## config.mk

```make
export PLATFORM = ihp-sg13g2
export DESIGN_NAME = cla_add_32
export DESIGN_NICKNAME = d
export VERILOG_FILES = /design/src/rtl/cla_add_32_pkg.sv /design/src/rtl/cla4_cell.sv /design/src/rtl/cla_add_32.sv
export SDC_FILE = /design/constraint.sdc
export NUM_CORES = 1
export LEC_CHECK = 0
export BUFFER_PORTS_ARGS = -buffer_cell sg13g2_buf_2
export CORE_AREA = 20 20 107 110
export DETAILED_ROUTE_END_ITERATION = 10
export DIE_AREA = 0 0 127 130
export GPL_TIMING_DRIVEN = 1
export PLACE_DENSITY = 0.79
export SLEW_MARGIN = 20
export SYNTH_ARGS = -nofsm -noshare
export SYNTH_HDL_FRONTEND = slang
export SYNTH_HIERARCHICAL = 1
export SYNTH_SLANG_ARGS = --single-unit
```

## constraint.sdc

```tcl
create_clock -name vclk -period 2.15
set_clock_uncertainty 0.2 [all_clocks]
set_input_delay 0.43 -clock vclk [all_inputs]
set_output_delay 0.43 -clock vclk [all_outputs]
set_load 0.03 [all_outputs]
```

## src/rtl/cla_add_32_pkg.sv

```systemverilog
// rtl/cla_add_32_pkg.sv - shared width and 4-way lookahead function for the CLA adder
//
// Contents:
//   WORD_W      datapath width of the ALU adder (32)
//   la4_t       result of one 4-way lookahead: carries into each slot, group G, group P
//   la4()       sum-of-products lookahead over four generate/propagate pairs
package cla_add_32_pkg;

  localparam int WORD_W = 32;

  typedef struct packed {
    logic [3:0] c;   // c[0] is the incoming carry, c[3:1] are derived
    logic       gg;  // group generate, independent of the incoming carry
    logic       pp;  // group propagate
  } la4_t;

  // Every carry is written out as a flat sum of products, so no carry waits
  // on the carry of a lower slot. Used both inside the 4-bit cells (bit
  // level) and in the second lookahead level (cell level).
  function automatic la4_t la4(input logic [3:0] g, input logic [3:0] p, input logic cin);
    la4_t r;
    r.c[0] = cin;
    r.c[1] = g[0] | (p[0] & cin);
    r.c[2] = g[1] | (p[1] & g[0]) | (p[1] & p[0] & cin);
    r.c[3] = g[2] | (p[2] & g[1]) | (p[2] & p[1] & g[0]) | (p[2] & p[1] & p[0] & cin);
    r.gg   = g[3] | (p[3] & g[2]) | (p[3] & p[2] & g[1]) | (p[3] & p[2] & p[1] & g[0]);
    r.pp   = &p;
    return r;
  endfunction

endpackage

```

## src/rtl/cla4_cell.sv

```systemverilog
// rtl/cla4_cell.sv - 4-bit first-level carry-lookahead cell
//
// Ports:
//   a, b   in  4  operand nibbles
//   ci     in  1  carry into bit 0 of the cell (from the second lookahead level)
//   s      out 4  sum nibble
//   gg     out 1  cell generate G4
//   pp     out 1  cell propagate P4
module cla4_cell
  import cla_add_32_pkg::*;
(
  input  logic [3:0] a,
  input  logic [3:0] b,
  input  logic       ci,
  output logic [3:0] s,
  output logic       gg,
  output logic       pp
);

  logic [3:0] gb;
  logic [3:0] pb;
  la4_t       la;

  always_comb begin
    gb = a & b;
    pb = a ^ b;
    la = la4(gb, pb, ci);
    s  = pb ^ la.c;
    gg = la.gg;
    pp = la.pp;
  end

endmodule

```

## src/rtl/cla_add_32.sv

```systemverilog
// rtl/cla_add_32.sv - 32-bit two-level carry-lookahead adder for the Beta ALU
//
// Ports:
//   clock    in  1   ALU clock, present for interface uniformity only
//   reset_n  in  1   async active-low reset, has no effect on outputs
//   a, b     in  32  operands
//   ci       in  1   carry into bit 0
//   s        out 32  (a + b + ci) mod 2^32
//   g        out 1   block generate over bits 31:0
//   p        out 1   block propagate, &(a ^ b)
// Carry-out is formed by the consumer as g | (p & ci).
module cla_add_32
  import cla_add_32_pkg::*;
(
  input  logic              clock,
  input  logic              reset_n,
  input  logic [WORD_W-1:0] a,
  input  logic [WORD_W-1:0] b,
  input  logic              ci,
  output logic [WORD_W-1:0] s,
  output logic              g,
  output logic              p
);

  // The datapath is purely combinational; clock and reset are tied off here.
  logic unused_ok;
  assign unused_ok = &{1'b0, clock, reset_n};

  logic [7:0] cell_g;
  logic [7:0] cell_p;
  logic [7:0] cell_c;
  logic       c16;
  la4_t       lo;
  la4_t       hi;

  // Second level: one lookahead unit per 16-bit half. The upper half takes
  // c16 from the lower half's G16/P16 directly, so the two halves do not
  // chain through their internal carries.
  always_comb begin
    lo     = la4(cell_g[3:0], cell_p[3:0], ci);
    c16    = lo.gg | (lo.pp & ci);
    hi     = la4(cell_g[7:4], cell_p[7:4], c16);
    cell_c = {hi.c, lo.c};
    g      = hi.gg | (hi.pp & lo.gg);
    p      = hi.pp & lo.pp;
  end

  for (genvar k = 0; k < 8; k++) begin : g_cell
    cla4_cell u_cell (
      .a  (a[4*k +: 4]),
      .b  (b[4*k +: 4]),
      .ci (cell_c[k]),
      .s  (s[4*k +: 4]),
      .gg (cell_g[k]),
      .pp (cell_p[k])
    );
  end

endmodule

```

==> key figures, run 1 <==
Placement
  • Placed cells: 550
  • Post-DP HPWL: 9754 um
  • Buffers on Ports: 99
  • GPL Wtd Cong: 0.5583

STA
  • Tcrit/Tclk final: 123.9%
  • Final setup viols: 29
  • Slew HR: 90.23%
  • RSZ-0062 raised after global routing: yes
  • Final setup TNS: -9.963 ns
  • Crit path time final: approximately 2.7 ns
  • Hold WS: roughly 1.0 ns
  • Worst-Margin Slew: 0.2450 ns
  • Max-fanout violation count: 0
  • Slew Limit Fails: 0
  • Final hold vios: 0
  • Max Clk Rate: roughly 380 MHz
  • PnR worst setup slack: -0.5142 ns

Worst setup path
  • Crit-path max cell delay: ~0.15 ns
  • Critical path required time: 1.52 ns
  • Worst path top cell family by delay: simple AND/OR/NAND/NOR gates
  • CP cell instances: buf_8, buf_2, or2_1, a221oi_1, nand2b_1, a21oi_2, a221oi_1, and2_2, inv_2, a21o_1, or2_2, and3_1, o21ai_1, nor4_2, buf_2
  • Slowest-stage cell, CP: a221oi_1
  • CP startpoint kind: input port
  • CP Buf/Inv Count: 4
  • CP arrival: 2.03 ns
  • Crit-path max FO: 3
  • Worst setup EP type: output port
  • Setup CP Type: in2out

Layout
  • Clock buffers: 0
  • Fillers: 358
  • Nets: 655
  • # diodes: 0
  • Ratio of cells with drive above 1 in the final layout: 29.18%
  • Area growth syn-to-layout: 73.20%
  • Area used by multi-input combinational logic: 3600 um^2
  • FF+latch area: 0 um^2
  • Layout Cells excl Fill: between 500 and 600
  • FFs & Latches: 0

Outcome
  • Status: finished with violations
  • Failing checks: setup timing

Pwr
  • Pwr Total: 0.7575 mW
  • Comb pwr share: 100.0%
  • Pwr dens: 125.0 nW/um^2
  • Switching Share: ~54%
  • Max VDD drop: 1.511 mV
  • Cell Int Power: 0.3506 mW
  • Flop pwr share: 0%
  • Lkg Pwr: 137.1 nW
  • Switching power: 0.4067 mW
  • P_seq: 0 mW
  • Leading power group: combinational cells
  • Combinational group power: 0.757 mW

Routing
  • Metal4 routed WL: 1345 um
  • Length of the first detailed-routing pass in iterations: 4
  • WL Metal2: 6894 um
  • Iter 0 DRT Violations: 297
  • Vias/cell: 5.720
  • # DRC: 0
  • Final wirelength: between 10000 and 15000 um
  • Via Count: approximately 3400
  • Wire length on Metal3: 4860 um
  • Remaining antenna violation count: 0
  • DR WL/cell: 22.35 um

Hold path
  • Hold crit path type: in2out

Synthesis
  • Yosys top cell by area: xnor2_1
  • Seq/Total Area, Yosys: 0%
  • Synth unique cells: 22
  • Mapped Avg Cell Area: about 11 um^2
  • Yosys Warn Count: 2
  • Top cells by area, synth: xnor2_1, nand2_1, and2_1
  • Synth top area share: 19.91%
  • Syn Inst Count: 318
  • Post-Syn Nets: 385
  • Syn Std Cell Area: 3500 um^2

Floorplan
  • Tap cells: 0
  • Die area: 16510 um^2
  • Die Span Y: 130 um
  • Core Region: 7512 um^2
  • Initial core utilization: 46.59%
  • FP Rows: 23
  • I/O Pins: approximately 100
  • Die W: 127 um

Clocking
  • Hold_buf cts: 0

Flow run
  • Max-Cap Viols: 0

GRT
  • Total global routing overflow: 0
  • Antenna violations before repair: 0
  • First-pass GRT wire length: between 15000 and 20000 um
  • Total track usage: under 10%
  • Vias in the first global route: 3084
  • Pin count of the biggest net entering global routing: 8
[final timing paths]
path | from | endpoint | slack, ns | cells after the start
setup / recovery | a[9] | s[27] | -0.51 | 15
hold / removal | b[18] | s[18] | 1.01 | 4
[final cells by class]
cell class | instances | share of cell area (%)
timing repair buffer | 268 | 40.41
inverter | 2 | 0.2095
multi-input combinational | 316 | 59.38
[logic make-up (layout without fill, tap and decap cells)]
family                 after synthesis  after routing  share of synthesized area, %
AO/OA/AOI/OAI                       69             69                         22.34
XOR/XNOR                            56             56                         23.22
buffers and inverters                2            270                        0.3629
multiplexers                         8              8                         4.147
AND/OR/NAND/NOR                    183            183                         49.92
[what timing repair did]
item                                    4_1_cts  5_1_grt
endpoints found under the setup margin       29       30
endpoints found under the hold margin         0        0
resized for setup                            24       22
pin swaps                                    52       47
setup buffers                                42       12
[cells in the final DEF (no fill, tap or decap), types with 3 or more instances in the layout]
cell / instances
nand2_1: 41
or2_1: 8
nor2_1: 17
and3_1: 14
or2_2: 16
nand3_1: 10
a21oi_2: 12
buf_8: 8
a221oi_1: 10
buf_4: 6
buf_2: 98
xor2_1: 8
buf_1: 152
nand2b_1: 24
and2_1: 24
xnor2_1: 48
buf_16: 4
nor4_2: 13
mux2_1: 8
and2_2: 3
nor4_1: 3
a21oi_1: 21
o21ai_1: 10
nor2_2: 7
a21o_1: 16
[cell usage after synthesis]
| cell type | number |
|---|---|
| a221oi_1 | 10 |
| nand2_1 | 41 |
| a21oi_1 | 25 |
| nor4_1 | 8 |
| inv_2 | 1 |
| a21oi_2 | 8 |
| inv_1 | 1 |
| and2_1 | 26 |
| or2_1 | 8 |
| or2_2 | 16 |
| mux2_1 | 8 |
| and2_2 | 1 |
| nor2_1 | 24 |
| and3_1 | 16 |
| xor2_1 | 8 |
| o21ai_1 | 10 |
| nand2b_1 | 24 |
| nand3_1 | 10 |
| nor4_2 | 8 |
| xnor2_1 | 48 |
| nor3_1 | 1 |
| a21o_1 | 16 |
[power groups by stage]
stage / logic, mW / registers [mW] / clock network (mW)
global route: 0.808 / 0 / 0
CTS: 0.713 / 0 / 0
detailed placement: 0.674 / 0 / 0
global placement: 0.653 / 0 / 0
floorplan: 0.391 / 0 / 0
[stage by stage]
step / cell area, um^2 / worst slack [ns] / util, %
final: 6062 / -0.5142 / 80.70
after CTS: 5922 / -0.5321 / 78.84
after floorplan: 3549 / -0.3661 / -
after detailed placement: 5436 / -0.5348 / 72.37
after global routing: 6062 / -0.6076 / 80.70
after global placement: 5436 / -0.5004 / 72.37
[routing by layer]
layer   up-vias  track usage (%)  part of all wire [%]
Metal5        -                0                     0
Metal4        0           0.8069                    10
Metal3      184            13.10                    37
Metal2     1521            27.63                    53
Metal1     1647                -                     -
(Power assumes the default switching activity.)
==> inputs of run 2 (changes only) <==
--- a/config.mk
+++ b/config.mk
@@ -6,13 +6,12 @@
 export NUM_CORES = 1
 export LEC_CHECK = 0
 export BUFFER_PORTS_ARGS = -buffer_cell sg13g2_buf_2
-export CORE_AREA = 20 20 107 110
+export CORE_AREA = 20 20 109 112
 export DETAILED_ROUTE_END_ITERATION = 10
-export DIE_AREA = 0 0 127 130
+export DIE_AREA = 0 0 129 132
 export GPL_TIMING_DRIVEN = 1
 export PLACE_DENSITY = 0.79
 export SLEW_MARGIN = 20
 export SYNTH_ARGS = -nofsm -noshare
 export SYNTH_HDL_FRONTEND = slang
-export SYNTH_HIERARCHICAL = 1
 export SYNTH_SLANG_ARGS = --single-unit
==> key figures, run 2 <==
Pwr
  • P_seq: 0 mW
  • Cell Int Power: 0.4010 mW (+14%)
  • Flop pwr share: 0% (unchanged)
  • Max VDD drop: 1.565 mV (+3.6%)
  • Leading power group: combinational cells
  • Comb pwr share: 100.0% (about the same)
  • Lkg Pwr: 142.6 nW (+4.0%)
  • Pwr dens: 130.7 nW/um^2 (+4.6%)
  • Combinational group power: 0.882 mW (+17%)
  • Switching Share: 54.54% (+0.84 points)
  • Switching power: 0.4812 mW (+18%)

Routing
  • Via Count: 4229 (+26%)
  • Length of the first detailed-routing pass in iterations: 5 (+1)
  • Final wirelength: 19070 um (+46%)
  • Iter 0 DRT Violations: 592 (+99%)
  • Vias/cell: 6.865 (+20%)
  • Remaining antenna violation count: 0 (unchanged)
  • DR WL/cell: 30.96 um (+38%)
  • # DRC: 0 (unchanged)

Floorplan
  • Die W: 129 um (+1.6%)
  • Tap cells: 0 (unchanged)
  • Die area: 17030 um^2 (+3.1%)
  • Die Span Y: 132 um (+1.5%)
  • I/O Pins: 101 (unchanged)
  • Core Region: 7720 um^2 (+2.8%)
  • FP Rows: 23 (unchanged)
  • Initial core utilization: 48.27% (+1.7 points)

Worst setup path
  • Crit-path max FO: 4 (+1)
  • Setup CP Type: in2out
  • Critical path required time: 1.52 ns (about the same)
  • Worst path top cell family by delay: compound AO/OA/AOI/OAI gates
  • CP cell instances: buf_16, and2_1, a221oi_1, o21ai_1, a221oi_1, buf_2, nand3_1, a21o_2, buf_2, a21oi_1, a21oi_1, a221oi_1, buf_2
  • Worst path depth: 13 (-2)
  • CP arrival: 2.35 ns (+0.32 ns)
  • Crit-path max cell delay: 0.25 ns (+0.10 ns)
  • CP Buf/Inv Count: 4 (unchanged)
  • Worst setup EP type: output port
  • Slowest-stage cell, CP: a221oi_1
  • CP startpoint kind: input port

Synthesis
  • Seq/Total Area, Yosys: 0% (unchanged)
  • Mapped Avg Cell Area: 10.35 um^2 (-5.9%)
  • Syn Std Cell Area: 3727 um^2 (+6.5%)
  • Commonest cells post-synth: o21ai_1, a21oi_1, xnor2_1, xor2_1, nand2_1
  • Most frequent cell after synthesis: o21ai_1
  • Yosys Warn Count: 0 (-2)
  • Top cells by area, synth: xnor2_1, xor2_1, o21ai_1
  • Syn Inst Count: 360 (+13%)
  • Synth unique cells: 29 (+32%)
  • Synth top area share: 12.07% (-7.8 points)
  • Yosys top cell by area: xnor2_1
  • Post-Syn Nets: 427 (+11%)

Layout
  • Most common cell after layout, fill and taps aside: buf_1
  • Area used by multi-input combinational logic: 3475 um^2 (-3.5%)
  • Area growth syn-to-layout: 81.21%
  • Ratio of cells with drive above 1 in the final layout: 28.08% (-1.1 points)
  • # diodes: 0 (unchanged)
  • Most frequent cells in the layout: buf_1, buf_2, o21ai_1
  • FF+latch area: 0 um^2 (unchanged)
  • Fin area: 6753 um^2 (+11%)
  • Fillers: 243 (-32%)
  • Clock buffers: 0 (unchanged)
  • FFs & Latches: 0 (unchanged)
  • Nets: 685 (+4.6%)

STA
  • PnR worst setup slack: -0.8272 ns (-0.3129 ns)
  • Max-fanout violation count: 0 (unchanged)
  • Hold WS: 0.9862 ns (-0.02317 ns)
  • Tcrit/Tclk final: 138.5% (+15 points)
  • Slew Limit Fails: 0 (unchanged)
  • Slew HR: 89.21% (-1.0 points)
  • Worst-Margin Slew: 0.2706 ns (+0.02561 ns)
  • Max Clk Rate: 335.9 MHz (-11%)
  • Final hold vios: 0 (unchanged)
  • Crit path time final: 2.977 ns (+0.3129 ns)
  • Final setup viols: 29 (unchanged)
  • RSZ-0062 raised after global routing: yes

Placement
  • Buffers on Ports: 99 (unchanged)
  • Area post-placement: 5354 um^2 (-1.5%)
  • GPL Wtd Cong: 0.5386 (-3.5%)
  • Post-DP HPWL: 9556 um (-2.0%)

GRT
  • Pin count of the biggest net entering global routing: 9 (+1)
  • Vias in the first global route: 3485 (+13%)
  • Total global routing overflow: 0 (unchanged)
  • First-pass GRT wire length: 23340 um (+20%)
  • Total track usage: 11.95% (+2.0 points)
  • Antenna violations before repair: 0 (unchanged)

Hold path
  • Hold crit path type: in2out
  • WHS Path Cells: 4 (unchanged)

Flow run
  • Max-Cap Viols: 0 (unchanged)

Outcome
  • Status: finished with violations
  • Failing checks: setup timing
-- run 2: changes by cell type in the layout (fill, tap and decap cells not counted), moves of 9 or more --
cell,before,now
buf_8,8,21
xnor2_1,48,31
xor2_1,8,30
inv_1,1,22
or2_1,8,17
or2_2,16,1
nand3_1,10,19
buf_16,4,15
nand2_1,41,19
o21ai_1,10,39
nand2b_1,24,5
-- run 2: cell families (layout without fill, tap and decap cells) --
group	count (synthesis)	after routing	synth area share [%]
compound gates	100	100	27.11
xor+xnor	61	61	23.76
buf+inv	49	305	11.78
simple gates	150	150	37.34
-- run 2: metrics by stage --
step / cells / TNS [ns] / total power, mW / utilization [%] / worst slack (ns)
floorplan: 360 / -6.196 / 0.4174 / - / -0.4802
global placement: 566 / -8.689 / 0.6455 / 69.35 / -0.5184
detailed placement: 566 / -9.595 / 0.6631 / 69.35 / -0.5658
CTS: 621 / -9.370 / 0.7569 / 81.74 / -0.4755
global route: 616 / -18.26 / 0.9273 / 87.47 / -0.9462
finish: 616 / -15.88 / 0.8823 / 87.47 / -0.8272
-- run 2: layout make-up --
class / instances / share of cell area [%]
multi-input combinational: 311 / 51.45
inverter: 22 / 1.773
timing repair buffer: 283 / 46.78
-- run 2: per-layer routing --
| metal | part of all wire [%] | up-vias | GRT usage [%] | wire, um |
|---|---|---|---|---|
| Metal2 | 43 | 1913 | 32.17 | 8264 |
| Metal5 | 0.19 | - | 0 | 36 |
| Metal3 | 33 | 538 | 14.14 | 6279 |
| Metal1 | - | 1761 | - | - |
| Metal4 | 24 | 17 | 3.736 | 4487 |
-- run 2: power groups by stage --
stage | sequential [mW] | combinational, mW | clock [mW]
after floorplan | 0 | 0.417 | 0
after global placement | 0 | 0.646 | 0
after detailed placement | 0 | 0.663 | 0
after CTS | 0 | 0.757 | 0
after global routing | 0 | 0.927 | 0
-- run 2: timing repair --
item / 4_1_cts / 5_1_grt
hold endpoints to repair: 0 / 0
pin swaps: 37 / 43
setup buffers: 61 / 17
resized for setup: 55 / 51
hold buffers: 0 / 0
endpoints found under the setup margin: 28 / 31
-- run 2: final timing paths --
kind | start | endpoint | slack, ns
max | b[4] | s[19] | -0.83
min | b[31] | g | 0.99
==> inputs of run 3 (changes only) <==
--- a/config.mk
+++ b/config.mk
@@ -6,11 +6,12 @@
 export NUM_CORES = 1
 export LEC_CHECK = 0
 export BUFFER_PORTS_ARGS = -buffer_cell sg13g2_buf_2
-export CORE_AREA = 20 20 109 112
+export CORE_AREA = 20 20 105 108
 export DETAILED_ROUTE_END_ITERATION = 10
-export DIE_AREA = 0 0 129 132
+export DIE_AREA = 0 0 125 128
 export GPL_TIMING_DRIVEN = 1
-export PLACE_DENSITY = 0.79
+export PLACE_DENSITY = 0.82
+export SETUP_SLACK_MARGIN = 0.5
 export SLEW_MARGIN = 20
 export SYNTH_ARGS = -nofsm -noshare
 export SYNTH_HDL_FRONTEND = slang
==> constraint.sdc (replaced) <==
create_clock -name vclk -period 2.8
set_clock_uncertainty 0.2 [all_clocks]
set_input_delay 0.56 -clock vclk [all_inputs]
set_output_delay 0.56 -clock vclk [all_outputs]
set_load 0.03 [all_outputs]
==> key figures, run 3 (synthesized netlist as in run 2, its figures left out) <==
Outcome
  • Status: finished with violations
  • Failing checks: setup timing

Layout
  • Nets: 657 (-4.1%)
  • Layout Cells excl Fill: 588 (-4.5%)
  • Most common cell after layout, fill and taps aside: buf_2
  • FFs & Latches: 0 (unchanged)
  • # diodes: 0 (unchanged)
  • Fin util: 90.42% (+2.9 points)
  • Area growth syn-to-layout: 70.45%
  • Most frequent cells in the layout: buf_2, buf_1, o21ai_1
  • FF+latch area: 0 um^2 (unchanged)
  • Clock buffers: 0 (unchanged)
  • Ratio of cells with drive above 1 in the final layout: 32.14% (+4.1 points)

STA
  • Crit path time final: 3.118 ns
  • Tcrit/Tclk final: 111.4%
  • Max Clk Rate: 320.7 MHz
  • RSZ-0062 raised after global routing: yes
  • Slew Limit Fails: 0 (unchanged)
  • Final setup viols: 25 (-14%)
  • Slew HR: 87.30% (-1.9 points)
  • Worst-Margin Slew: 0.3183 ns (+0.04770 ns)
  • Final hold vios: 0 (unchanged)
  • PnR worst setup slack: -0.3185 ns (+0.5087 ns)
  • Final setup TNS: -5.149 ns (+10.73 ns)
  • Max-fanout violation count: 0 (unchanged)

Worst setup path
  • CP startpoint kind: input port
  • Setup CP Type: in2out
  • Worst setup EP type: output port
  • CP arrival: 2.36 ns (about the same)
  • Crit-path max FO: 5 (+1)
  • Critical path required time: 2.04 ns (+0.52 ns)

GRT
  • First-pass GRT wire length: 22540 um (-3.4%)
  • Total track usage: 12.26% (+0.31 points)
  • Total global routing overflow: 0 (unchanged)
  • Antenna violations before repair: 0 (unchanged)
  • Vias in the first global route: 3415 (-2.0%)
  • Pin count of the biggest net entering global routing: 9 (unchanged)

Pwr
  • Leading power group: combinational cells
  • Lkg Pwr: 119.9 nW (-16%)
  • Pwr dens: 100.7 nW/um^2 (-23%)
  • Flop pwr share: 0% (unchanged)
  • Combinational group power: 0.639 mW (-28%)
  • Comb pwr share: 100.0% (about the same)
  • Cell Int Power: 0.2849 mW (-29%)
  • Pwr Total: 0.6395 mW (-28%)
  • Switching Share: 55.43% (+0.89 points)
  • P_seq: 0 mW
  • Max VDD drop: 1.458 mV (-6.8%)
  • Switching power: 0.3545 mW (-26%)

Placement
  • Buffers on Ports: 99 (unchanged)
  • Dpl ws: -0.1934 ns (+0.3723 ns)
  • Placed cells: 510 (-9.9%)
  • Post-DP HPWL: 8785 um (-8.1%)
  • GPL Wtd Cong: 0.5354 (-0.59%)

Clocking
  • Hold_buf cts: 0 (unchanged)

Floorplan
  • I/O Pins: 101 (unchanged)
  • Tap cells: 0 (unchanged)
  • Die Span Y: 128 um (-3.0%)
  • Die area: 16000 um^2 (-6.0%)
  • Core Region: 7025 um^2 (-9.0%)
  • FP Rows: 22 (-4.3%)
  • Die W: 125 um (-3.1%)
  • Initial core utilization: 53.05% (+4.8 points)

Hold path
  • Hold crit path type: in2out

Routing
  • Remaining antenna violation count: 0 (unchanged)
  • Via Count: 3852 (-8.9%)
  • Vias/cell: 6.551 (-4.6%)
  • Top Layer Used: Metal5
  • Metal4 routed WL: 3420 um (-24%)
  • Length of the first detailed-routing pass in iterations: 4 (-1)
  • Iter 0 DRT Violations: 385 (-35%)
  • WL Metal2: 7687 um (-7.0%)
  • DR WL/cell: 28.36 um (-8.4%)
  • # DRC: 0 (unchanged)
  • Wire length on Metal3: 5562 um (-11%)
  • Final wirelength: 16670 um (-13%)

Flow run
  • Max-Cap Viols: 0 (unchanged)
run 3: stage by stage:
step | area [um^2] | hold WS (ns)
floorplan | 3841 | 1.077
global placement | 4953 | 1.194
detailed placement | 4953 | 1.189
CTS | 6020 | 1.153
global route | 6352 | 1.190
finish | 6352 | 1.173
run 3: power by group through the flow:
stage	clock network, mW	registers, mW	logic, mW
3_5_place_dp	0	0	0.486
2_1_floorplan	0	0	0.321
3_3_place_gp	0	0	0.477
4_1_cts	0	0	0.563
5_1_grt	0	0	0.675
run 3: path summary, 6_finish.rpt:
kind,from,to,slack (ns),cells past startpoint
max,a[4],s[19],-0.32,16
min,ci,s[0],1.17,3
run 3: layer usage:
layer	GRT usage, %	vias up
Metal1	-	1700
Metal2	33.92	1762
Metal3	14.14	386
Metal4	4.534	4
Metal5	0	-
run 3: what timing repair did:
action                                  4_1_cts  5_1_grt
setup buffers                                60       18
pin swaps                                    33       36
gates resized for setup                      62       44
endpoints found under the setup margin       29       31
run 3: worst max-delay path, stage by stage:
cell	delay, ns
buf_16	0.06
xnor2_1	0.10
buf_1	0.08
or4_2	0.28
buf_1	0.10
nor3_2	0.13
a22oi_1	0.11
buf_2	0.11
a21oi_1	0.09
a21o_2	0.13
buf_1	0.09
a21oi_2	0.07
buf_1	0.09
and3_1	0.08
a221oi_1	0.11
buf_2	0.16
run 3: final cells by class:
cell class | count | area, um^2
repair buffers | 255 | 2703
multi-input cells | 311 | 3529
fillers | 182 | 673.1
inverters | 22 | 119.8
